This design was run with modified .lib files in place of the original ASAP7 PDK's. Gate delays, capacitances and power were changed (see the excerpt below), so these are not the results of the original ASAP7. The PDK's .lef, .gds and wire RC files are unchanged.

## config.mk

```make
export PLATFORM = asap7
export DESIGN_NAME = pipe_shifter_flat
export DESIGN_NICKNAME = d
export VERILOG_FILES = /design/src/rtl/pipe_shifter_pkg.sv /design/src/rtl/pipe_shifter_if.sv /design/src/rtl/pipe_shifter_shift_stage.sv /design/src/rtl/pipe_shifter.sv /design/src/flat_wrapper.sv
export SDC_FILE = /design/constraint.sdc
export NUM_CORES = 1
export LEC_CHECK = 0
export BUFFER_PORTS_ARGS = -buffer_cell BUFx2_ASAP7_75t_R
export CAP_MARGIN = 20
export CORE_MARGIN = 1
export CORE_UTILIZATION = 61
export CORNER = WC
export DETAILED_ROUTE_END_ITERATION = 8
export GPL_TIMING_DRIVEN = 0
export PLACE_DENSITY = 0.84
export SLEW_MARGIN = 20
export SYNTH_ARGS = -nofsm -noshare
export SYNTH_HDL_FRONTEND = slang
export SYNTH_HIERARCHICAL = 1
export SYNTH_MINIMUM_KEEP_SIZE = 0
export SYNTH_SLANG_ARGS = --single-unit
export WC_NLDM_LIB_FILES = /design/modified/asap7sc7p5t_AO_RVT_SS_nldm_211120.lib /design/modified/asap7sc7p5t_INVBUF_RVT_SS_nldm_220122.lib /design/modified/asap7sc7p5t_OA_RVT_SS_nldm_211120.lib /design/modified/asap7sc7p5t_SIMPLE_RVT_SS_nldm_211120.lib /design/modified/asap7sc7p5t_SEQ_RVT_SS_nldm_220123.lib
```

## constraint.sdc

```tcl
# times in ps, capacitances in fF
create_clock -name clk -period 1010 [get_ports clk]
set_input_delay 101 -clock clk [delete_from_list [all_inputs] [get_ports clk]]
set_output_delay 101 -clock clk [all_outputs]
set_load 3 [all_outputs]
```

## src/rtl/pipe_shifter_pkg.sv

```systemverilog
// Shared definitions for the two-stage pipelined barrel shifter:
// operation encoding and a constant-evaluable clog2.
package pipe_shifter_pkg;

   typedef enum logic [1:0] {
      MODE_SLL = 2'd0,
      MODE_SRL = 2'd1,
      MODE_SRA = 2'd2,
      MODE_ROR = 2'd3
   } mode_e;

   function automatic int clog2(input int value);
      int result;
      int v;
      result = 0;
      v = value - 1;
      while (v > 0) begin
         result = result + 1;
         v = v >> 1;
      end
      return result;
   endfunction

endpackage

```

## src/rtl/pipe_shifter_if.sv

```systemverilog
// Valid/ready operation and result channels of the pipelined shifter.
// The slave modport is the shifter's view; master is the producer/consumer side.
interface pipe_shifter_if
   import pipe_shifter_pkg::*;
#(
   parameter int WIDTH = 32,
   parameter int TAG_W = 5
) ();
   localparam int SHAMT_W = clog2(WIDTH);

   logic               in_valid;
   logic               in_ready;
   logic [WIDTH-1:0]   in_data;
   logic [SHAMT_W-1:0] in_shamt;
   logic [1:0]         in_mode;
   logic [TAG_W-1:0]   in_tag;
   logic               out_valid;
   logic               out_ready;
   logic [WIDTH-1:0]   out_data;
   logic [TAG_W-1:0]   out_tag;

   modport master (
      output in_valid, in_data, in_shamt, in_mode, in_tag, out_ready,
      input  in_ready, out_valid, out_data, out_tag
   );

   modport slave (
      input  in_valid, in_data, in_shamt, in_mode, in_tag, out_ready,
      output in_ready, out_valid, out_data, out_tag
   );
endinterface

```

## src/rtl/pipe_shifter_shift_stage.sv

```systemverilog
// Partial barrel shifter: applies shamt bits BIT_LO..BIT_HI (given as a
// right-aligned slice) as a cascade of fixed power-of-two shifts.
module shift_stage
   import pipe_shifter_pkg::*;
#(
   parameter int WIDTH  = 32,
   parameter int BIT_LO = 0,
   parameter int BIT_HI = 1
) (
   input  logic [WIDTH-1:0]         data_in,
   input  logic [BIT_HI-BIT_LO:0]   shamt,
   input  logic [1:0]               mode,
   input  logic                     sign,
   output logic [WIDTH-1:0]         data_out
);
   localparam int N = BIT_HI - BIT_LO + 1;

   // sign is the original operand MSB, so SRA fills correctly even when
   // data_in is already a partially shifted value.
   function automatic logic [WIDTH-1:0] shift_by(input logic [WIDTH-1:0] d,
                                                 input logic [1:0] m,
                                                 input logic s,
                                                 input int k);
      logic [WIDTH-1:0] fill;
      fill = {WIDTH{s}} & ~({WIDTH{1'b1}} >> k);
      case (m)
         MODE_SLL: return d << k;
         MODE_SRL: return d >> k;
         MODE_SRA: return (d >> k) | fill;
         default:  return (d >> k) | (d << (WIDTH - k));
      endcase
   endfunction

   logic [WIDTH-1:0] acc;

   always_comb begin
      acc = data_in;
      for (int i = 0; i < N; i++) begin
         if (shamt[i]) begin
            acc = shift_by(acc, mode, sign, 1 << (BIT_LO + i));
         end
      end
      data_out = acc;
   end
endmodule

```

## src/rtl/pipe_shifter.sv

```systemverilog
// Two-stage pipelined shifter: S1 applies the low shamt bits, S2 the high
// bits. Valid/ready on both sides, flush drops everything in flight.
module pipe_shifter
   import pipe_shifter_pkg::*;
#(
   parameter int WIDTH = 32,
   parameter int TAG_W = 5
) (
   input  logic           clk,
   input  logic           rst,
   input  logic           flush,
   pipe_shifter_if.slave  bus
);
   localparam int SHAMT_W = clog2(WIDTH);
   localparam int LO_W    = SHAMT_W / 2;
   localparam int HI_W    = SHAMT_W - LO_W;

   logic             s1_valid_reg;
   logic [WIDTH-1:0] s1_data_reg;
   logic [HI_W-1:0]  s1_shamt_reg;
   logic [1:0]       s1_mode_reg;
   logic             s1_sign_reg;
   logic [TAG_W-1:0] s1_tag_reg;

   logic             s2_valid_reg;
   logic [WIDTH-1:0] s2_data_reg;
   logic [TAG_W-1:0] s2_tag_reg;

   logic             s1_adv;
   logic             s2_adv;
   logic             s1_load;
   logic [WIDTH-1:0] s1_data_next;
   logic [WIDTH-1:0] s2_data_next;

   assign s2_adv       = !s2_valid_reg || bus.out_ready;
   assign s1_adv       = !s1_valid_reg || s2_adv;
   assign bus.in_ready = s1_adv && !flush && !rst;
   assign s1_load      = bus.in_valid && bus.in_ready;

   assign bus.out_valid = s2_valid_reg;
   assign bus.out_data  = s2_data_reg;
   assign bus.out_tag   = s2_tag_reg;

   shift_stage #(.WIDTH(WIDTH), .BIT_LO(0), .BIT_HI(LO_W - 1)) u_stage_lo (
      .data_in  (bus.in_data),
      .shamt    (bus.in_shamt[LO_W-1:0]),
      .mode     (bus.in_mode),
      .sign     (bus.in_data[WIDTH-1]),
      .data_out (s1_data_next)
   );

   shift_stage #(.WIDTH(WIDTH), .BIT_LO(LO_W), .BIT_HI(SHAMT_W - 1)) u_stage_hi (
      .data_in  (s1_data_reg),
      .shamt    (s1_shamt_reg),
      .mode     (s1_mode_reg),
      .sign     (s1_sign_reg),
      .data_out (s2_data_next)
   );

   always_ff @(posedge clk) begin
      if (rst) begin
         s1_valid_reg <= 1'b0;
         s2_valid_reg <= 1'b0;
         s2_data_reg  <= '0;
         s2_tag_reg   <= '0;
      end else if (flush) begin
         s1_valid_reg <= 1'b0;
         s2_valid_reg <= 1'b0;
      end else begin
         if (s2_adv) begin
            s2_valid_reg <= s1_valid_reg;
            if (s1_valid_reg) begin
               s2_data_reg <= s2_data_next;
               s2_tag_reg  <= s1_tag_reg;
            end
         end
         if (s1_adv) begin
            s1_valid_reg <= bus.in_valid;
         end
      end
   end

   // s1_load already excludes rst and flush through in_ready.
   always_ff @(posedge clk) begin
      if (s1_load) begin
         s1_data_reg  <= s1_data_next;
         s1_shamt_reg <= bus.in_shamt[SHAMT_W-1:LO_W];
         s1_mode_reg  <= bus.in_mode;
         s1_sign_reg  <= bus.in_data[WIDTH-1];
         s1_tag_reg   <= bus.in_tag;
      end
   end
endmodule

```

## src/flat_wrapper.sv

```systemverilog
// flat-port wrapper written by rule: the top's interface ports become plain ports
module pipe_shifter_flat import pipe_shifter_pkg::*;
#(
   parameter int WIDTH = 32,
   parameter int TAG_W = 5
)
  (clk, rst, flush, bus_in_valid, bus_in_data, bus_in_shamt, bus_in_mode, bus_in_tag, bus_out_ready, bus_in_ready, bus_out_valid, bus_out_data, bus_out_tag);
  pipe_shifter_if #(.WIDTH(WIDTH), .TAG_W(TAG_W)) bus_i ();
  input  logic clk;
  input  logic rst;
  input  logic flush;
  input wire logic [$bits(bus_i.in_valid)-1:0] bus_in_valid;
  input wire logic [$bits(bus_i.in_data)-1:0] bus_in_data;
  input wire logic [$bits(bus_i.in_shamt)-1:0] bus_in_shamt;
  input wire logic [$bits(bus_i.in_mode)-1:0] bus_in_mode;
  input wire logic [$bits(bus_i.in_tag)-1:0] bus_in_tag;
  input wire logic [$bits(bus_i.out_ready)-1:0] bus_out_ready;
  output wire logic [$bits(bus_i.in_ready)-1:0] bus_in_ready;
  output wire logic [$bits(bus_i.out_valid)-1:0] bus_out_valid;
  output wire logic [$bits(bus_i.out_data)-1:0] bus_out_data;
  output wire logic [$bits(bus_i.out_tag)-1:0] bus_out_tag;
  assign bus_i.in_valid = bus_in_valid;
  assign bus_i.in_data = bus_in_data;
  assign bus_i.in_shamt = bus_in_shamt;
  assign bus_i.in_mode = bus_in_mode;
  assign bus_i.in_tag = bus_in_tag;
  assign bus_i.out_ready = bus_out_ready;
  assign bus_in_ready = bus_i.in_ready;
  assign bus_out_valid = bus_i.out_valid;
  assign bus_out_data = bus_i.out_data;
  assign bus_out_tag = bus_i.out_tag;
  pipe_shifter #(.WIDTH(WIDTH), .TAG_W(TAG_W)) u_core (.clk(clk), .rst(rst), .flush(flush), .bus(bus_i));
endmodule
```

## asap7_excerpts/config.mk

```make
# Some lines of asap7/config.mk
# The design's config.mk overrides what is set with ?=.
export DONT_USE_CELLS          = *x1p*_ASAP7* *xp*_ASAP7*
export DONT_USE_CELLS          += SDF* ICG*
export PLACE_DENSITY ?= 0.60
export MIN_ROUTING_LAYER       ?= M2
export MIN_CLK_ROUTING_LAYER   ?= M4
export MAX_ROUTING_LAYER       ?= M7
```

## asap7_excerpts/tech.lef

```lef
# Some lines of asap7/lef/asap7_tech_1x_201209.lef
LAYER M2
  TYPE ROUTING ;
  DIRECTION HORIZONTAL ;
  WIDTH 0.018 ;
  PITCH 0.045 0.036 ;
END M2
LAYER M3
  TYPE ROUTING ;
  DIRECTION VERTICAL ;
  PITCH 0.036 ;
  WIDTH 0.018 ;
END M3
LAYER M4
  TYPE ROUTING ;
  DIRECTION HORIZONTAL ;
  PITCH 0.048 ;
  WIDTH 0.024 ;
END M4
LAYER M5
  TYPE ROUTING ;
  DIRECTION VERTICAL ;
  PITCH 0.048 ;
  WIDTH 0.024 ;
END M5
LAYER M6
  TYPE ROUTING ;
  DIRECTION HORIZONTAL ;
  PITCH 0.064 ;
  WIDTH 0.032 ;
END M6
LAYER M7
  TYPE ROUTING ;
  DIRECTION VERTICAL ;
  PITCH 0.064 ;
  WIDTH 0.032 ;
  TYPE ROUTING ;
  DIRECTION VERTICAL ;
END M7
# Some lines of asap7/lef/asap7sc7p5t_28_R_1x_220121a.lef
SITE asap7sc7p5t
  CLASS CORE ;
  SIZE 0.054 BY 0.270 ;
END asap7sc7p5t
```

## asap7_excerpts/setRC.tcl

```tcl
# Some lines of asap7/setRC.tcl
# kohm/um and fF/um, for estimates until the routed wires are extracted.
set_layer_rc -layer M2 -resistance 4.62311E-02 -capacitance 1.84542E-01
set_layer_rc -layer M3 -resistance 3.63251E-02 -capacitance 1.53955E-01
set_layer_rc -layer M4 -resistance 2.03083E-02 -capacitance 1.89434E-01
set_layer_rc -layer M5 -resistance 1.93005E-02 -capacitance 1.71593E-01
set_layer_rc -layer M6 -resistance 1.18619E-02 -capacitance 1.76146E-01
set_layer_rc -layer M7 -resistance 1.25311E-02 -capacitance 1.47030E-01
set_wire_rc -signal -resistance 3.23151E-02 -capacitance 1.73323E-01
set_wire_rc -clock -resistance 5.13971E-02 -capacitance 1.44549E-01
```

## asap7_excerpts/modified/cells.lib

```liberty
/* modified .lib (not the original values) */
/* An excerpt, not the whole library; the values are the modified ones that the flow read. Cells:
   for some kinds of gate, the type with the most total area after synthesis of run 1. It also
   covers part of the worst setup path after layout of run 1. Delay tables are given for some arcs
   of that path, cut to the rows and columns near its slews and loads. Where several tables fit an
   arc's edges, the slowest sets its delay; tables that set no delay on this path are left out.
   Further tables are examples, with their first few index points only. All files have the units and
   conditions of the first. Other cells, attributes and tables are omitted. */
/* /design/modified/asap7sc7p5t_AO_RVT_SS_nldm_211120.lib (modified) */
library (asap7sc7p5t_AO_RVT_SS_nldm_211120) {
  delay_model : table_lookup;
  capacitive_load_unit (1,ff);
  leakage_power_unit : "1pW";
  time_unit : "1ps";
  voltage_unit : "1V";
  input_threshold_pct_fall : 50;
  input_threshold_pct_rise : 50;
  nom_voltage : 0.63;
  output_threshold_pct_fall : 50;
  output_threshold_pct_rise : 50;
  slew_lower_threshold_pct_fall : 10;
  slew_lower_threshold_pct_rise : 10;
  slew_upper_threshold_pct_fall : 90;
  slew_upper_threshold_pct_rise : 90;
  lu_table_template (delay_template_7x7_x1) {
    variable_1 : input_net_transition;
    variable_2 : total_output_net_capacitance;
  }
  power_lut_template (power_template_7x7_x1) {
    variable_1 : input_transition_time;
    variable_2 : total_output_net_capacitance;
  }
  cell (AO21x1_ASAP7_75t_R) {
    area : 0.08748;
    pin (Y) {
      direction : output;
      function : "(A1 * A2) + (B)";
      timing () {
        related_pin : "A2";
        timing_sense : positive_unate;
        timing_type : combinational;
        cell_fall (delay_template_7x7_x1) {
          index_1 ("40, 80");
          index_2 ("0.72, 1.44, 2.88");
          values ( \
            "46.1426, 51.5598, 61.0717", \
            "55.5568, 61.4108, 71.3021" \
          );
        }
      }
    }
    pin (A1) {
      direction : input;
      capacitance : 0.648278;
    }
    pin (A2) {
      direction : input;
      capacitance : 0.665598;
    }
    pin (B) {
      direction : input;
      capacitance : 0.666718;
    }
  }
  cell (AO221x1_ASAP7_75t_R) {
    area : 0.1458;
    leakage_power () {
      value : 1940.81;
    }
    pin (Y) {
      direction : output;
      function : "(A1 * A2) + (B1 * B2) + (C)";
      internal_power () {
        related_pin : "C";
        when : "(!A1 * !A2 * !B1 * !B2)";
        rise_power (power_template_7x7_x1) {
          index_1 ("5, 10, 20");
          index_2 ("0.72, 1.44");
          values ( \
            "0.123003, 0.127247", \
            "0.12105, 0.1254", \
            "0.116534, 0.120187" \
          );
        }
      }
    }
    pin (A1) {
      direction : input;
      capacitance : 0.550815;
    }
    pin (A2) {
      direction : input;
      capacitance : 0.509882;
    }
    pin (B1) {
      direction : input;
      capacitance : 0.609407;
    }
    pin (B2) {
      direction : input;
      capacitance : 0.568337;
    }
    pin (C) {
      direction : input;
      capacitance : 0.564348;
    }
  }
}
/* /design/modified/asap7sc7p5t_INVBUF_RVT_SS_nldm_220122.lib (modified) */
library (asap7sc7p5t_INVBUF_RVT_SS_nldm_211120) {
  lu_table_template (delay_template_7x7_x1) {
    variable_1 : input_net_transition;
    variable_2 : total_output_net_capacitance;
  }
  cell (BUFx2_ASAP7_75t_R) {
    area : 0.0729;
    leakage_power () {
      value : 3017.44;
    }
    pin (Y) {
      direction : output;
      function : "A";
      timing () {
        related_pin : "A";
        timing_sense : positive_unate;
        timing_type : combinational;
        cell_fall (delay_template_7x7_x1) {
          index_1 ("80, 160, 320");
          index_2 ("5.76, 11.52, 23.04");
          values ( \
            "108.536, 133.178, 180.538", \
            "134.679, 159.955, 207.622", \
            "168.619, 194.767, 242.616" \
          );
        }
      }
    }
    pin (A) {
      direction : input;
      capacitance : 0.541955;
    }
  }
  cell (INVx1_ASAP7_75t_R) {
    area : 0.04374;
    leakage_power () {
      value : 1732.54;
    }
    pin (Y) {
      direction : output;
      function : "!A";
      timing () {
        related_pin : "A";
        timing_sense : negative_unate;
        timing_type : combinational;
        cell_rise (delay_template_7x7_x1) {
          index_1 ("40, 80, 160");
          index_2 ("1.44, 2.88");
          values ( \
            "34.0693, 46.8704", \
            "45.7219, 63.4035", \
            "60.7835, 85.4895" \
          );
        }
      }
    }
    pin (A) {
      direction : input;
      capacitance : 0.856574;
    }
  }
}
/* /design/modified/asap7sc7p5t_OA_RVT_SS_nldm_211120.lib (modified) */
library (asap7sc7p5t_OA_RVT_SS_nldm_211120) {
  lu_table_template (delay_template_7x7_x1) {
    variable_1 : input_net_transition;
    variable_2 : total_output_net_capacitance;
  }
  power_lut_template (power_template_7x7_x1) {
    variable_1 : input_transition_time;
    variable_2 : total_output_net_capacitance;
  }
  cell (OA211x2_ASAP7_75t_R) {
    area : 0.11664;
    pin (Y) {
      direction : output;
      function : "(A1 * B * C) + (A2 * B * C)";
      timing () {
        related_pin : "B";
        timing_sense : positive_unate;
        timing_type : combinational;
        when : "(A1 * A2 * C)";
        cell_fall (delay_template_7x7_x1) {
          index_1 ("20, 40");
          index_2 ("1.44, 2.88, 5.76");
          values ( \
            "97.2958, 107.812, 124.318", \
            "109.167, 119.676, 136.262" \
          );
        }
      }
    }
    pin (A1) {
      direction : input;
      capacitance : 0.484194;
    }
    pin (A2) {
      direction : input;
      capacitance : 0.515101;
    }
    pin (B) {
      direction : input;
      capacitance : 0.390488;
    }
    pin (C) {
      direction : input;
      capacitance : 0.401417;
    }
  }
  cell (OA21x2_ASAP7_75t_R) {
    area : 0.10206;
    leakage_power () {
      value : 4467.27;
    }
    pin (Y) {
      direction : output;
      function : "(A1 * B) + (A2 * B)";
      internal_power () {
        related_pin : "B";
        when : "(!A1 * A2)";
        rise_power (power_template_7x7_x1) {
          index_1 ("5, 10");
          index_2 ("1.44, 2.88");
          values ( \
            "0.176197, 0.183937", \
            "0.173732, 0.181199" \
          );
        }
      }
    }
    pin (A1) {
      direction : input;
      capacitance : 0.548915;
    }
    pin (A2) {
      direction : input;
      capacitance : 0.580929;
    }
    pin (B) {
      direction : input;
      capacitance : 0.568821;
    }
  }
}
/* /design/modified/asap7sc7p5t_SIMPLE_RVT_SS_nldm_211120.lib (modified) */
library (asap7sc7p5t_SIMPLE_RVT_SS_nldm_211120) {
  lu_table_template (delay_template_7x7_x1) {
    variable_1 : input_net_transition;
    variable_2 : total_output_net_capacitance;
  }
  cell (AND2x2_ASAP7_75t_R) {
    area : 0.08748;
    leakage_power () {
      value : 2913.41;
    }
    pin (Y) {
      direction : output;
      function : "(A * B)";
      timing () {
        related_pin : "A";
        timing_sense : positive_unate;
        timing_type : combinational;
        cell_rise (delay_template_7x7_x1) {
          index_1 ("5, 10");
          index_2 ("1.44, 2.88");
          values ( \
            "41.0808, 49.318", \
            "43.151, 51.3841" \
          );
        }
      }
    }
    pin (A) {
      direction : input;
      capacitance : 0.55042;
    }
    pin (B) {
      direction : input;
      capacitance : 0.603177;
    }
  }
  cell (NAND3x2_ASAP7_75t_R) {
    area : 0.2916;
    leakage_power () {
      value : 4213.9;
    }
    pin (Y) {
      direction : output;
      function : "(!A) + (!B) + (!C)";
      timing () {
        related_pin : "A";
        timing_sense : negative_unate;
        timing_type : combinational;
        cell_rise (delay_template_7x7_x1) {
          index_1 ("5, 10");
          index_2 ("1.44, 2.88, 5.76");
          values ( \
            "18.4573, 24.7759, 36.771", \
            "20.4081, 26.6621, 38.8096" \
          );
        }
      }
    }
    pin (A) {
      direction : input;
      capacitance : 3.82422;
    }
    pin (B) {
      direction : input;
      capacitance : 3.73437;
    }
    pin (C) {
      direction : input;
      capacitance : 3.41972;
    }
  }
  cell (NOR2x1_ASAP7_75t_R) {
    area : 0.08748;
    leakage_power () {
      value : 3083.77;
    }
    pin (Y) {
      direction : output;
      function : "(!A * !B)";
      timing () {
        related_pin : "A";
        timing_sense : negative_unate;
        timing_type : combinational;
        cell_rise (delay_template_7x7_x1) {
          index_1 ("5, 10");
          index_2 ("0.72, 1.44, 2.88");
          values ( \
            "14.363, 19.1526, 28.6273", \
            "16.0441, 20.8692, 30.3828" \
          );
        }
      }
    }
    pin (A) {
      direction : input;
      capacitance : 1.20346;
    }
    pin (B) {
      direction : input;
      capacitance : 1.22324;
    }
  }
  cell (OR3x1_ASAP7_75t_R) {
    area : 0.08748;
    leakage_power () {
      value : 2571.72;
    }
    pin (Y) {
      direction : output;
      function : "(A) + (B) + (C)";
      timing () {
        related_pin : "A";
        timing_sense : positive_unate;
        timing_type : combinational;
        cell_fall (delay_template_7x7_x1) {
          index_1 ("20, 40");
          index_2 ("0.72, 1.44");
          values ( \
            "72.1886, 81.4153", \
            "81.4466, 90.616" \
          );
        }
      }
    }
    pin (A) {
      direction : input;
      capacitance : 0.637048;
    }
    pin (B) {
      direction : input;
      capacitance : 0.592647;
    }
    pin (C) {
      direction : input;
      capacitance : 0.593252;
    }
  }
  cell (XNOR2x2_ASAP7_75t_R) {
    area : 0.16038;
    leakage_power () {
      value : 8199.9;
    }
    pin (Y) {
      direction : output;
      function : "(A * B) + (!A * !B)";
      timing () {
        related_pin : "A";
        timing_sense : positive_unate;
        timing_type : combinational;
        when : "B";
        cell_rise (delay_template_7x7_x1) {
          index_1 ("5, 10, 20");
          index_2 ("1.44, 2.88, 5.76");
          values ( \
            "30.9369, 36.6463, 46.5111", \
            "32.2208, 37.9322, 47.798", \
            "34.7512, 40.4522, 50.3211" \
          );
        }
      }
    }
    pin (A) {
      direction : input;
      capacitance : 1.36231;
    }
    pin (B) {
      direction : input;
      capacitance : 1.29677;
    }
  }
}
/* /design/modified/asap7sc7p5t_SEQ_RVT_SS_nldm_220123.lib (modified) */
library (asap7sc7p5t_SEQ_RVT_SS_nldm_220123) {
  lu_table_template (delay_template_7x7) {
    variable_1 : input_net_transition;
    variable_2 : total_output_net_capacitance;
  }
  power_lut_template (passive_power_template_7x1) {
    variable_1 : input_transition_time;
  }
  cell (DFFHQNx1_ASAP7_75t_R) {
    area : 0.2916;
    leakage_power () {
      value : 3526.03;
    }
    pin (QN) {
      direction : output;
      function : "IQN";
      timing () {
        related_pin : "CLK";
        timing_sense : non_unate;
        timing_type : rising_edge;
        cell_fall (delay_template_7x7) {
          index_1 ("40, 80, 160");
          index_2 ("0.72, 1.44, 2.88");
          values ( \
            "137.239, 151.266, 173.379", \
            "155.22, 169.232, 191.335", \
            "180.362, 194.384, 216.548" \
          );
        }
      }
    }
    pin (CLK) {
      direction : input;
      capacitance : 0.585096;
      internal_power () {
        when : "(!D * !QN)";
        fall_power (passive_power_template_7x1) {
          index_1 ("5, 10, 20");
          values ( \
            "0.491919, 0.489627, 0.485161" \
          );
        }
      }
    }
    pin (D) {
      direction : input;
      capacitance : 0.687391;
    }
    ff (IQN,IQNN) {
      clocked_on : "CLK";
      next_state : "!D";
    }
  }
}
```

The following results are with the modified .lib, not the original.
---- After elaboration in Yosys (flattened, before gate mapping) ----
Cells that the tools add are included.
cells by class
  eq/ne operators ......................... 4
  multiplexer cells ....................... 10
  bitwise logic cells ..................... 11
  reduce and logical (&&, ||, !) cells .... 13
operators with widths
  operator            number
  $pmux 32 s3         5
  $mux 32             5
  $or 16x32->32       2
  $or 24x32->32       2
  $or 28x32->32       2
  $or 30x32->32       2
  $or 31x32->32       2
  $eq 2x1->1 const B  2
  $eq 2x2->1 const B  2
  $logic_not 1->1     4
  $logic_not 2->1     2
  $logic_and 1x1->1   3
  $reduce_and 3->1    1
  $logic_or 1x1->1    2
  $reduce_or 2->1     1
  $not 1->1           1
storage, ports and cells
  register bits after elaboration ......... 82
  input bits .............................. 49
  logic and storage cells ................. 47

---- Longest topological paths before layout ----
Gate-level depths: netlist of run 1.
  depth in word-level cells ............... 9
  gate-level depth with buffers ........... 11

---- By module ----
The synthesis of run 1 kept the hierarchy.
by module, submodules not included
  module                           instances  cells each  area an instance (µm²)  seq. area each (µm²)
  pipe_shifter                     1          368         48.551                  23.911
  shift_stage (u_core.u_stage_hi)  1          325         34.292                  0.000
  shift_stage (u_core.u_stage_lo)  1          289         28.781                  0.000

---- Worst setup path before layout of run 1 ----
No wires, ideal clock.
  path type ............................... reg-to-reg
  start ................................... register u_core.s1_mode_reg[1]
  end ..................................... register u_core.s2_data_reg[16], in the netlist u_core/bus.out_data[16]
  library setup time ...................... 18.4 ps
  arrival ................................. 801.9 ps
  slack ................................... 189.7 ps
  cell stages (with the launch flop) ...... 11
  buffers on the path ..................... 2
  period minus slack after synthesis ...... 820.3 ps
  path through ............................ DFFHQNx1 > INVx1 > BUFx12f > NOR2x2 > BUFx3 > OA211x2 > OR3x1 > AO21x1 > OA21x2 > OR3x1 > OA211x2
between the ends
  longest elaborated chain between the ends .. 9
  elaborated cells on any way between the ends .. 12
  classes of those cells .................. eq/ne: 2; mux: 6; bitwise: 3; reduce/logical: 1
RTL lines
  element                                  RTL line                                                        source
  from (decl)                              pipe_shifter.sv:21                                              logic [1:0] s1_mode_reg;
  from (signal assigned)                   pipe_shifter.sv:88                                              s1_mode_reg <= bus.in_mode;
  $eq 2x2->1 (tied with other cells)       pipe_shifter_shift_stage.sv:26                                  case (m)
  $pmux 32 s3                              pipe_shifter_shift_stage.sv:26
  $mux 32                                  pipe_shifter_shift_stage.sv:39                                  if (shamt[i]) begin
  $or 24x32->32, on equally long branches  pipe_shifter_shift_stage.sv:30, pipe_shifter_shift_stage.sv:29
  $pmux 32 s3                              pipe_shifter_shift_stage.sv:26
  $mux 32                                  pipe_shifter_shift_stage.sv:39
  $or 16x32->32                            pipe_shifter_shift_stage.sv:30                                  default: return (d >> k) | (d << (WIDTH - k));
  $pmux 32 s3                              pipe_shifter_shift_stage.sv:26
  $mux 32 (*)                              pipe_shifter_shift_stage.sv:39
  named net u_core.s2_data_next[16]        pipe_shifter.sv:33                                              logic [WIDTH-1:0] s2_data_next;
  to (signal assigned)                     pipe_shifter.sv:73                                              s2_data_reg <= s2_data_next;
  to (decl)                                pipe_shifter.sv:26                                              logic [WIDTH-1:0] s2_data_reg;
Mark *: on every way through the listed nets, which the timed path passes. The rest lies on a longest branch.
A chain may end at the register's enable or synchronous reset.

---- Worst setup path after layout of run 1 ----
  start ................................... register u_core.s1_shamt_reg[1]
  end ..................................... register u_core.s2_data_reg[19], in the netlist u_core/bus.out_data[19]
between the ends
  longest elaborated chain between the ends .. 4
RTL lines
  element                            RTL line                        source
  from (decl)                        pipe_shifter.sv:20              logic [HI_W-1:0] s1_shamt_reg;
  from (signal assigned)             pipe_shifter.sv:87              s1_shamt_reg <= bus.in_shamt[SHAMT_W-1:LO_W];
  $mux 32 (*)                        pipe_shifter_shift_stage.sv:39
  $or 16x32->32                      pipe_shifter_shift_stage.sv:30
  $pmux 32 s3                        pipe_shifter_shift_stage.sv:26
  $mux 32 (*)                        pipe_shifter_shift_stage.sv:39
  named net u_core.s2_data_next[19]  pipe_shifter.sv:33
Marks and branches as above.

---- The excerpt's cells in the synthesized netlist of run 1 ----
cells by type
  library cell                   number  total area (µm²)
  DFFHQNx1                       82      23.911
  AO221x1                        58      8.456
  AO21x1                         94      8.223
  OA21x2                         73      7.450
  AND2x2                         84      7.348
  OA211x2                        58      6.765
  BUFx2                          63      4.593
  OR3x1                          51      4.461
  INVx1                          94      4.112
  NOR2x1                         9       0.787
  NAND3x2                        1       0.292
  XNOR2x2                        1       0.160
  types not in the excerpt (27)  314     35.065
  all cells                      982     111.624

---- Slew, load and delay along the final worst setup path of run 1 ----
Loads are pin plus wire capacitance. Wire resistance can move a delay away from a plain table lookup.
launch
  path type ............................... reg-to-reg
  launch clock arrival .................... 184.2 ps
arc by arc
  library cell  timing arc  edges         wire delay to the input (ps)  input slew (ps)  fanout  load capacitance (fF)  arc delay (ps)
  DFFHQNx1      CLK to QN   rise to fall  0.0                           84.6             1       0.89                   160.0
  INVx1         A to Y      fall to rise  0.1                           54.6             2       1.50                   38.8
  BUFx2         A to Y      rise to rise  0.1                           45.9             9       7.55                   98.6
  INVx1         A to Y      rise to fall  2.7                           104.2            8       7.02                   94.8
  BUFx2         A to Y      fall to fall  0.3                           117.1            10      8.57                   132.0
  OR4x1         A to Y      fall to fall  1.5                           92.4             2       2.25                   136.3
  AO21x1        A2 to Y     fall to fall  0.4                           67.2             1       0.68                   52.2
  OA21x2        B to Y      fall to fall  0.1                           19.5             1       1.27                   50.0
  OR3x1         A to Y      fall to fall  0.2                           30.1             1       0.71                   76.6
  OA211x2       B to Y      fall to fall  0.1                           31.7             1       0.75                   99.2
end of the path
  arrival ................................. 1128.4 ps
  data required time ...................... 1203.4 ps
  slack ................................... 75.0 ps

The following results are with the modified .lib, not the original.
==> impl_metrics.toml, run 1 <==
[clock_network]
cts_max_level = 3
cts_buffers = 9
clk_pin_slew_ps = 87
root_buffer = "BUFx4"
cts_buffer_depth = 2
clk_latency_ps = 188
cts.sinks = 82
tritoncts = "done"

[logic_synthesis]
syn_area_sq_um = 111.6
syn_nets = 1031
synth_top_area_share_pct = 21.42
postSynthAreaPerCell_sq_um = 0.1137
yosysSeqAreaShare_pct = 21.42
synthTopCellsByArea = "DFFHQNx1, AO221x1, AO21x1"
async_reset_ff_share_pct = 0
yosysWarnings = 35
ys_types = 39
synth-seq-cells = 82
synth_ff_type = "DFFHQNx1"
syn_inst = 982
synth_top_cell_by_area = "DFFHQNx1"

[worst_setup_path]
cpLargestDelayFamily = "buffers and inverters"
end_kind = "register"
critPathMaxFanout = 10
max_stage_delay_ps = 160
crit_slowest_cell = "DFFHQNx1"
path_buf_inv = 4
ff2ff_setup_slack_ps = 75
crit_arrival_ps = 1128
path_cells = "INVx1 > BUFx2 > INVx1 > BUFx2 > OR4x1 > AO21x1 > OA21x2 > OR3x1 > OA211x2"
start_kind = "register"
worstSetupPathType = "reg -> reg"
worst-endpoint-required_ps = 1203

[global_route]
grt_pass1_wl_um = 4565
overflow = 0
grt_max_degree = 16
first_global_vias = 9225
grt_usage_pct = 14.36

[sta]
hold_violations = 0
tns_ps = 0
final.setup_skew_ps = 17.26
post-route-min-period_ps = 935.0
holdWs_ps = 9.919
setup_viol = 0
drv_slew = 0
finalCritPeriodShare_pct = 92.57
slew_headroom_pct = 48.10
rsz0062_at_grt = "no"
worst_slack_ps = 75.02
worst_pin_slew_ps = 166.1
max_freq_mhz = 1070

[flow_run]
cap_violations = 0

[cells_and_area]
syn_to_final_growth_pct = 10.50
num_antenna_cells = 0
layout_common_cells = "BUFx2, INVx1, AO21x1"
fin_area_sq_um = 123.3
layout.nets = 1139
drive_gt1_share_pct = 47.21
final_common_cell = "BUFx2"

[place]
io_buffers = 86
dpl_cell_area_sq_um = 120.8
gp_congestion = 0.6295
pre_cts_slack_ps = 109.3
dp_hpwl_um = 2332

[drt]
viasPerCell = 8.691
vias = 10368
drtAntennaViolNets = 0
dr.pass1.iters = 5
postRouteWirelength_um = 2982
wl_per_cell_um = 2.500
first_iter_violations = 391
drc = 0

[hold_path]
hold_class = "in -> reg"

[floorplan]
fp.coreArea_sq_um = 178.6
fp.dieW_um = 15.53
row_count = 49
dieArea_sq_um = 241.1
ios = 88
start_util_pct = 62.50
dieHeight_um = 15.53

[pwr]
p_leak_nw = 2341
ir_drop_mv = 1.136
power.density_nw_per_um2 = 3196

[outcome]
run_status = "completed"
==> cell families after synthesis <==
kind of cell           share of synthesized area [%]
buffers and inverters                          12.97
AO/OA/AOI/OAI                                  39.96
flip-flops                                     21.42
AND/OR/NAND/NOR                                25.51
XOR/XNOR                                      0.1437
==> layer usage <==
metal	vias up	wire [um]	global-route usage [%]
M1	3889	-	-
M2	5328	930	29.87
M5	2	130	4.420
M6	0	0	0
M3	1003	1536	32.27
M4	146	385	2.451
M7	-	0	0
==> worst min-delay path: cells and delay by family <==
family / cells / cell delay (ps)
AOI/OAI and AO/OA: 1 / 34
buffers and inverters: 1 / 70
and+or+nand+nor: 1 / 54
==> final timing paths <==
path                          start                       to  depth (start not counted)
max          u_core/s1_shamt_reg[1]  u_core/bus.out_data[19]                          9
min                    bus_in_valid     u_core/s1_tag_reg[4]                          3
max reg2reg  u_core/s1_shamt_reg[1]  u_core/bus.out_data[19]                          9
min reg2reg  u_core/s1_shamt_reg[1]   u_core/s1_shamt_reg[1]                          2
==> cell usage after synthesis, types with 28 or more instances <==
cell type / instances
AND4x1: 44
BUFx2: 63
AO21x1: 94
INVx1: 94
AND3x1: 63
OR4x1: 28
AO221x1: 58
OA21x2: 73
OR3x1: 51
OA211x2: 58
AO21x2: 40
AND2x2: 84
DFFHQNx1: 82
==> through the flow <==
step / std cells / utilization [%] / power [mW]
floorplan: 982 / - / 0.2936
global placement: 1166 / 67.61 / 0.3238
detailed placement: 1166 / 67.61 / 0.3248
CTS: 1193 / 69.06 / 0.3903
global route: 1193 / 69.06 / 0.4015
finish: 1193 / 69.06 / 0.3942
==> final cells by class <==
cell class | instances | area (sq um)
clock buffer | 10 | 1.021
timing repair buffer | 97 | 7.071
clock inverter | 6 | 0.7727
sequential | 82 | 23.91
buffer | 105 | 10.37
multi-input combinational | 701 | 73.24
inverter | 94 | 4.112
fill | 1012 | 55.26
tap | 98 | 2.858
==> repair_timing <==
action / in CTS / in global routing
hold buffers: 11 / 0
setup buffers: 0 / 0
endpoints found under the hold margin: 11 / 0
gates resized for setup: 0 / 0
==> where the power goes <==
group	total, mW	switching, mW	internal [mW]
combinational	0.226	0.0956	0.128
sequential	0.101	0.00329	0.0972
clock	0.0676	0.0361	0.0315
total	0.394	0.135	0.257
Power figures use the tool's default switching activity.
==> inputs of run 2 (changes only) <==
--- a/config.mk
+++ b/config.mk
@@ -12,7 +12,7 @@
 export CORNER = WC
 export DETAILED_ROUTE_END_ITERATION = 8
 export GPL_TIMING_DRIVEN = 0
-export PLACE_DENSITY = 0.84
+export PLACE_DENSITY = 0.95
 export SLEW_MARGIN = 20
 export SYNTH_ARGS = -nofsm -noshare
 export SYNTH_HDL_FRONTEND = slang
The following results are with the modified .lib, not the original.
==> run 2 against run 1 <==
Register-to-register slack worse by 19 ps. Sequential share of layout area down 0.057 points. Critical endpoint is now u_core/bus.out_data[18]. Design area up 0.30%. Via count up 1.7%. Utilization up 0.20 points. Largest cell class unchanged.
==> impl_metrics.toml, run 2 (synthesis gave the netlist of run 1 again) <==
[sta]
worst_slack_ps = 55.86
setup_viol = 0
post-route-min-period_ps = 954.1
max_freq_mhz = 1048
rsz0062_at_grt = "no"
drv_slew = 0
worst_pin_slew_ps = 164.6
final.setup_skew_ps = 15.12
finalCritPeriodShare_pct = 94.47
slew_headroom_pct = 48.56
tns_ps = 0
hold_violations = 0

[clock_network]
cts_setup_buffers = 0
post_cts_resized = 0
root_buffer = "BUFx4"
cts_buffer_depth = 2
clk_latency_ps = 184
clk_pin_slew_ps = 85
cts_max_level = 3
tritoncts = "done"
cts.sinks = 82
cts_buffers = 9

[worst_setup_path]
cpLargestDelayFamily = "buffers and inverters"
crit_slowest_cell = "DFFHQNx1"
critPathMaxFanout = 10
path_cells = "INVx1 > BUFx2 > INVx1 > BUFx2 > OR4x1 > AO21x1 > OA21x2 > OR3x1 > OA211x2"
path_depth = 9
max_stage_delay_ps = 162
reg2reg_depth = 9
start_kind = "register"
ff2ff_setup_slack_ps = 56
worstReg2RegEnd = "u_core/bus.out_data[18]"
reg2reg_from = "u_core/s1_shamt_reg[1]"
endpoint = "u_core/bus.out_data[18]"
startpoint = "u_core/s1_shamt_reg[1]"
end_kind = "register"
worst-endpoint-required_ps = 1197
worstSetupPathType = "reg -> reg"
crit_arrival_ps = 1141
path_buf_inv = 4

[cells_and_area]
drive_gt1_share_pct = 47.21
syn_to_final_growth_pct = 10.83
layout.nets = 1139
num_antenna_cells = 0
final_common_cell = "BUFx2"
layout_common_cells = "BUFx2, INVx1, AO21x1"
fin_cells = 1193
fillers = 923

[drt]
viasPerCell = 8.836
dr.pass1.iters = 4
vias = 10541
postRouteWirelength_um = 2950
drtAntennaViolNets = 0
wl_per_cell_um = 2.473
first_iter_violations = 369
drc = 0

[floorplan]
dieHeight_um = 15.53
ios = 88
fp.dieW_um = 15.53
start_util_pct = 62.50
fp.coreArea_sq_um = 178.6
dieArea_sq_um = 241.1
row_count = 49

[place]
dp.cells = 1166
dp_hpwl_um = 2286
io_buffers = 86
pre_cts_slack_ps = 109.7
gp_congestion = 0.6226

[global_route]
grt_pass1_wl_um = 4508
overflow = 0
grt_usage_pct = 14.09
first_global_vias = 9359
grt_max_degree = 16

[pwr]
power.total_mw = 0.4092
p_leak_nw = 2354
power.density_nw_per_um2 = 3308
ir_drop_mv = 1.396

[flow_run]
cap_violations = 0

[outcome]
run_status = "completed"

[hold_path]
hold_class = "in -> reg"
-- run 2: worst min-delay path, cell delays in order --
cell and delay (ps):
BUFx2 69, AND4x1 54, AO21x1 35
-- run 2: power by group --
group	internal, mW	switching (mW)
Combinational	0.128	0.0961
Sequential	0.0972	0.00342
Clock	0.0465	0.0355
Total	0.272	0.135
-- run 2: how the worst min path moves through the flow --
stage	from	end	slack (ps)	cells past startpoint
6_report	bus_in_valid	u_core/s1_mode_reg[1]	13	3
5_1_grt	bus_in_tag[4]	u_core/s1_tag_reg[4]	9	4
4_1_cts	bus_in_tag[4]	u_core/s1_tag_reg[4]	17	4
3_5_place_dp	u_core/s1_sign_reg	u_core/s1_sign_reg	160	2
3_3_place_gp	u_core/s1_sign_reg	u_core/s1_sign_reg	160	2
2_1_floorplan	bus_in_mode[1]	u_core/s1_mode_reg[1]	139	2
-- run 2: area by class of cell --
cell class,count,area [sq um],share of cell area [%]
Multi-Input combinational cell,701,73.24,59.20
Sequential cell,82,23.91,19.33
Buffer,105,10.37,8.380
Timing Repair Buffer,97,7.071,5.716
Inverter,94,4.112,3.324
Tap cell,98,2.858,2.310
Clock buffer,11,1.458,1.179
Clock inverter,5,0.6998,0.5657
-- run 2: layer usage --
| metal | part of all wire [%] | global-route usage [%] | wire length, um |
|---|---|---|---|
| M2 | 29 | 28.06 | 847 |
| M3 | 50 | 31.08 | 1475 |
| M4 | 15 | 4.156 | 449 |
| M5 | 5.8 | 4.723 | 171 |
| M6 | 0.24 | 0 | 7 |
| M7 | 0 | 0 | 0 |
-- run 2: metrics by stage --
step	hold WS [ps]	utilization, %	cell area (sq um)
after floorplan	139.2	-	111.6
after global placement	159.9	67.61	120.8
after detailed placement	160.0	67.61	120.8
after CTS	16.53	69.27	123.7
after global routing	8.659	69.27	123.7
final	13.06	69.27	123.7
-- run 2: repair_timing --
| action | 4_1_cts | 5_1_grt |
|---|---|---|
| setup endpoints to repair | 0 | 0 |
| hold buffers | 11 | 0 |
| hold endpoints to repair | 11 | 0 |
==> inputs of run 3 (changes only) <==
--- a/config.mk
+++ b/config.mk
@@ -8,8 +8,9 @@
 export BUFFER_PORTS_ARGS = -buffer_cell BUFx2_ASAP7_75t_R
 export CAP_MARGIN = 20
 export CORE_MARGIN = 1
-export CORE_UTILIZATION = 61
+export CORE_UTILIZATION = 62
 export CORNER = WC
+export CTS_BUF_LIST = BUFx8_ASAP7_75t_R
 export DETAILED_ROUTE_END_ITERATION = 8
 export GPL_TIMING_DRIVEN = 0
 export PLACE_DENSITY = 0.95
The following results are with the modified .lib, not the original.
==> run 3 against run 2 <==
Total power is 0.17% higher. Hold slack improved by 4.3 ps. Critical path depth unchanged. Global-route usage increased by 0.11 points. Maximum frequency increased by 1.4%. Via count fell by 1.5%. Largest cell class unchanged. Utilization is 0.33 points higher.
==> impl_metrics.toml, run 3 (synthesis gave the netlist of run 1 again) <==
[clock_network]
clk_pin_slew_ps = 50
cts_buffers = 9
root_buffer = "BUFx8"
cts.sinks = 82
cts_buffer_depth = 2
tritoncts = "done"
hold_buffers = 0
cts_setup_buffers = 0
post_cts_resized = 0
cts_max_level = 3
clk_latency_ps = 148

[drt]
viasPerCell = 8.794
wl_m2_um = 851
dr.pass1.iters = 4
wl_m3_um = 1444
wl_m4_um = 441
wl_per_cell_um = 2.467
vias = 10386
first_iter_violations = 414
drtAntennaViolNets = 0
postRouteWirelength_um = 2913
drc = 0

[cells_and_area]
final_common_cell = "BUFx2"
layout.nets = 1128
fillers = 892
layout_common_cells = "BUFx2, INVx1, AO21x1"
num_antenna_cells = 0
syn_to_final_growth_pct = 10.02
drive_gt1_share_pct = 46.45
fin_area_sq_um = 122.8

[floorplan]
ios = 88
fp.coreArea_sq_um = 176.5
start_util_pct = 63.26
row_count = 49
dieArea_sq_um = 237.7
dieHeight_um = 15.42
fp.dieW_um = 15.42

[hold_path]
holdPathEnd = "u_core/s1_tag_reg[4]"
min-delay-start = "bus_in_tag[4]"
hold_class = "in -> reg"
hold_depth = 3

[pwr]
ir_drop_mv = 1.241
power.total_mw = 0.4099
p_int_mw = 0.2736
switching_share_pct = 32.68
power_frac_seq_pct = 24.5
p_sw_mw = 0.1340
combPwrFrac_pct = 55.0
clkPwrFrac_pct = 20.5
power.density_nw_per_um2 = 3338
p_leak_nw = 2341

[place]
dp_hpwl_um = 2263
pre_cts_slack_ps = 110.3
gp_congestion = 0.6246
dpl_cell_area_sq_um = 120.8
io_buffers = 86

[sta]
hold_violations = 0
final.setup_skew_ps = 9.147
post-route-min-period_ps = 940.7
setup_viol = 0
rsz0062_at_grt = "no"
worst_slack_ps = 69.29
drv_slew = 0
finalCritPeriodShare_pct = 93.14
tns_ps = 0
worst_pin_slew_ps = 171.3
max_freq_mhz = 1063
slew_headroom_pct = 46.46

[worst_setup_path]
path_cells = "INVx1 > BUFx2 > INVx1 > BUFx2 > OR4x1 > AO21x1 > OA21x2 > OR3x1 > OA211x2"
worstSetupPathType = "reg -> reg"
cpLargestDelayFamily = "buffers and inverters"
crit_slowest_cell = "DFFHQNx1"
end_kind = "register"
ff2ff_setup_slack_ps = 69
startpoint = "u_core/s1_shamt_reg[1]"
critPathMaxFanout = 10
reg2reg_from = "u_core/s1_shamt_reg[1]"
reg2reg_depth = 9
start_kind = "register"
max_stage_delay_ps = 145
worstReg2RegEnd = "u_core/bus.out_data[19]"
crit_arrival_ps = 1084
worst-endpoint-required_ps = 1154
path_buf_inv = 4

[flow_run]
cap_violations = 0

[global_route]
overflow = 0
grt_usage_pct = 14.20
first_global_vias = 9233
grt_pass1_wl_um = 4512
grt_max_degree = 15

[outcome]
run_status = "completed"
[run 3: worst reg2reg max path, stage by stage, from the launching register on]
cell      delay, ps
DFFHQNx1        145
INVx1            39
BUFx2           100
INVx1           100
BUFx2           134
OR4x1           137
AO21x1           53
OA21x2           53
OR3x1            78
OA211x2          99
[run 3: through the flow]
| stage | std cells | utilization (%) | hold slack [ps] |
|---|---|---|---|
| 3_3_place_gp | 1166 | 68.43 | 159.7 |
| 5_1_grt | 1181 | 69.59 | 12.46 |
| 4_1_cts | 1181 | 69.59 | 14.20 |
| 6_report | 1181 | 69.59 | 17.40 |
| 2_1_floorplan | 982 | - | 139.2 |
| 3_5_place_dp | 1166 | 68.43 | 159.9 |
[run 3: power by group through the flow]
stage / logic [mW] / clock network (mW) / registers (mW)
after detailed placement: 0.220 / 0 / 0.104
after floorplan: 0.190 / 0 / 0.104
final: 0.225 / 0.0841 / 0.100
after global routing: 0.229 / 0.0863 / 0.101
after global placement: 0.219 / 0 / 0.104
after CTS: 0.221 / 0.0840 / 0.100
[run 3: routing by layer]
metal  up-vias  global-route usage, %  share of wire (%)
M2        5170                  29.14                 29
M5           4                  4.863                5.9
M1        3866                      -                  -
M7           -                      0                  0
M4         202                  3.717                 15
M3        1144                  30.79                 50
M6           0                      0               0.10
[run 3: area by class of cell]
class                           instances  area (sq um)  area share [%]
Inverter                               94         4.112           3.348
Sequential cell                        82         23.91           19.47
Timing Repair Buffer                   86         6.269           5.105
Clock inverter                          6        0.4811          0.3918
Buffer                                105         10.37           8.441
Clock buffer                            9         1.575           1.282
Tap cell                               98         2.858           2.327
Multi-Input combinational cell        701         73.24           59.63
[run 3: worst max-delay path by stage]
stage                         endpoint  cells after the start
2_1_floorplan  u_core/bus.out_data[16]                     10
3_3_place_gp   u_core/bus.out_data[18]                      9
3_5_place_dp   u_core/bus.out_data[18]                      9
4_1_cts        u_core/bus.out_data[19]                      9
5_1_grt        u_core/bus.out_data[18]                      9
6_report       u_core/bus.out_data[19]                      9
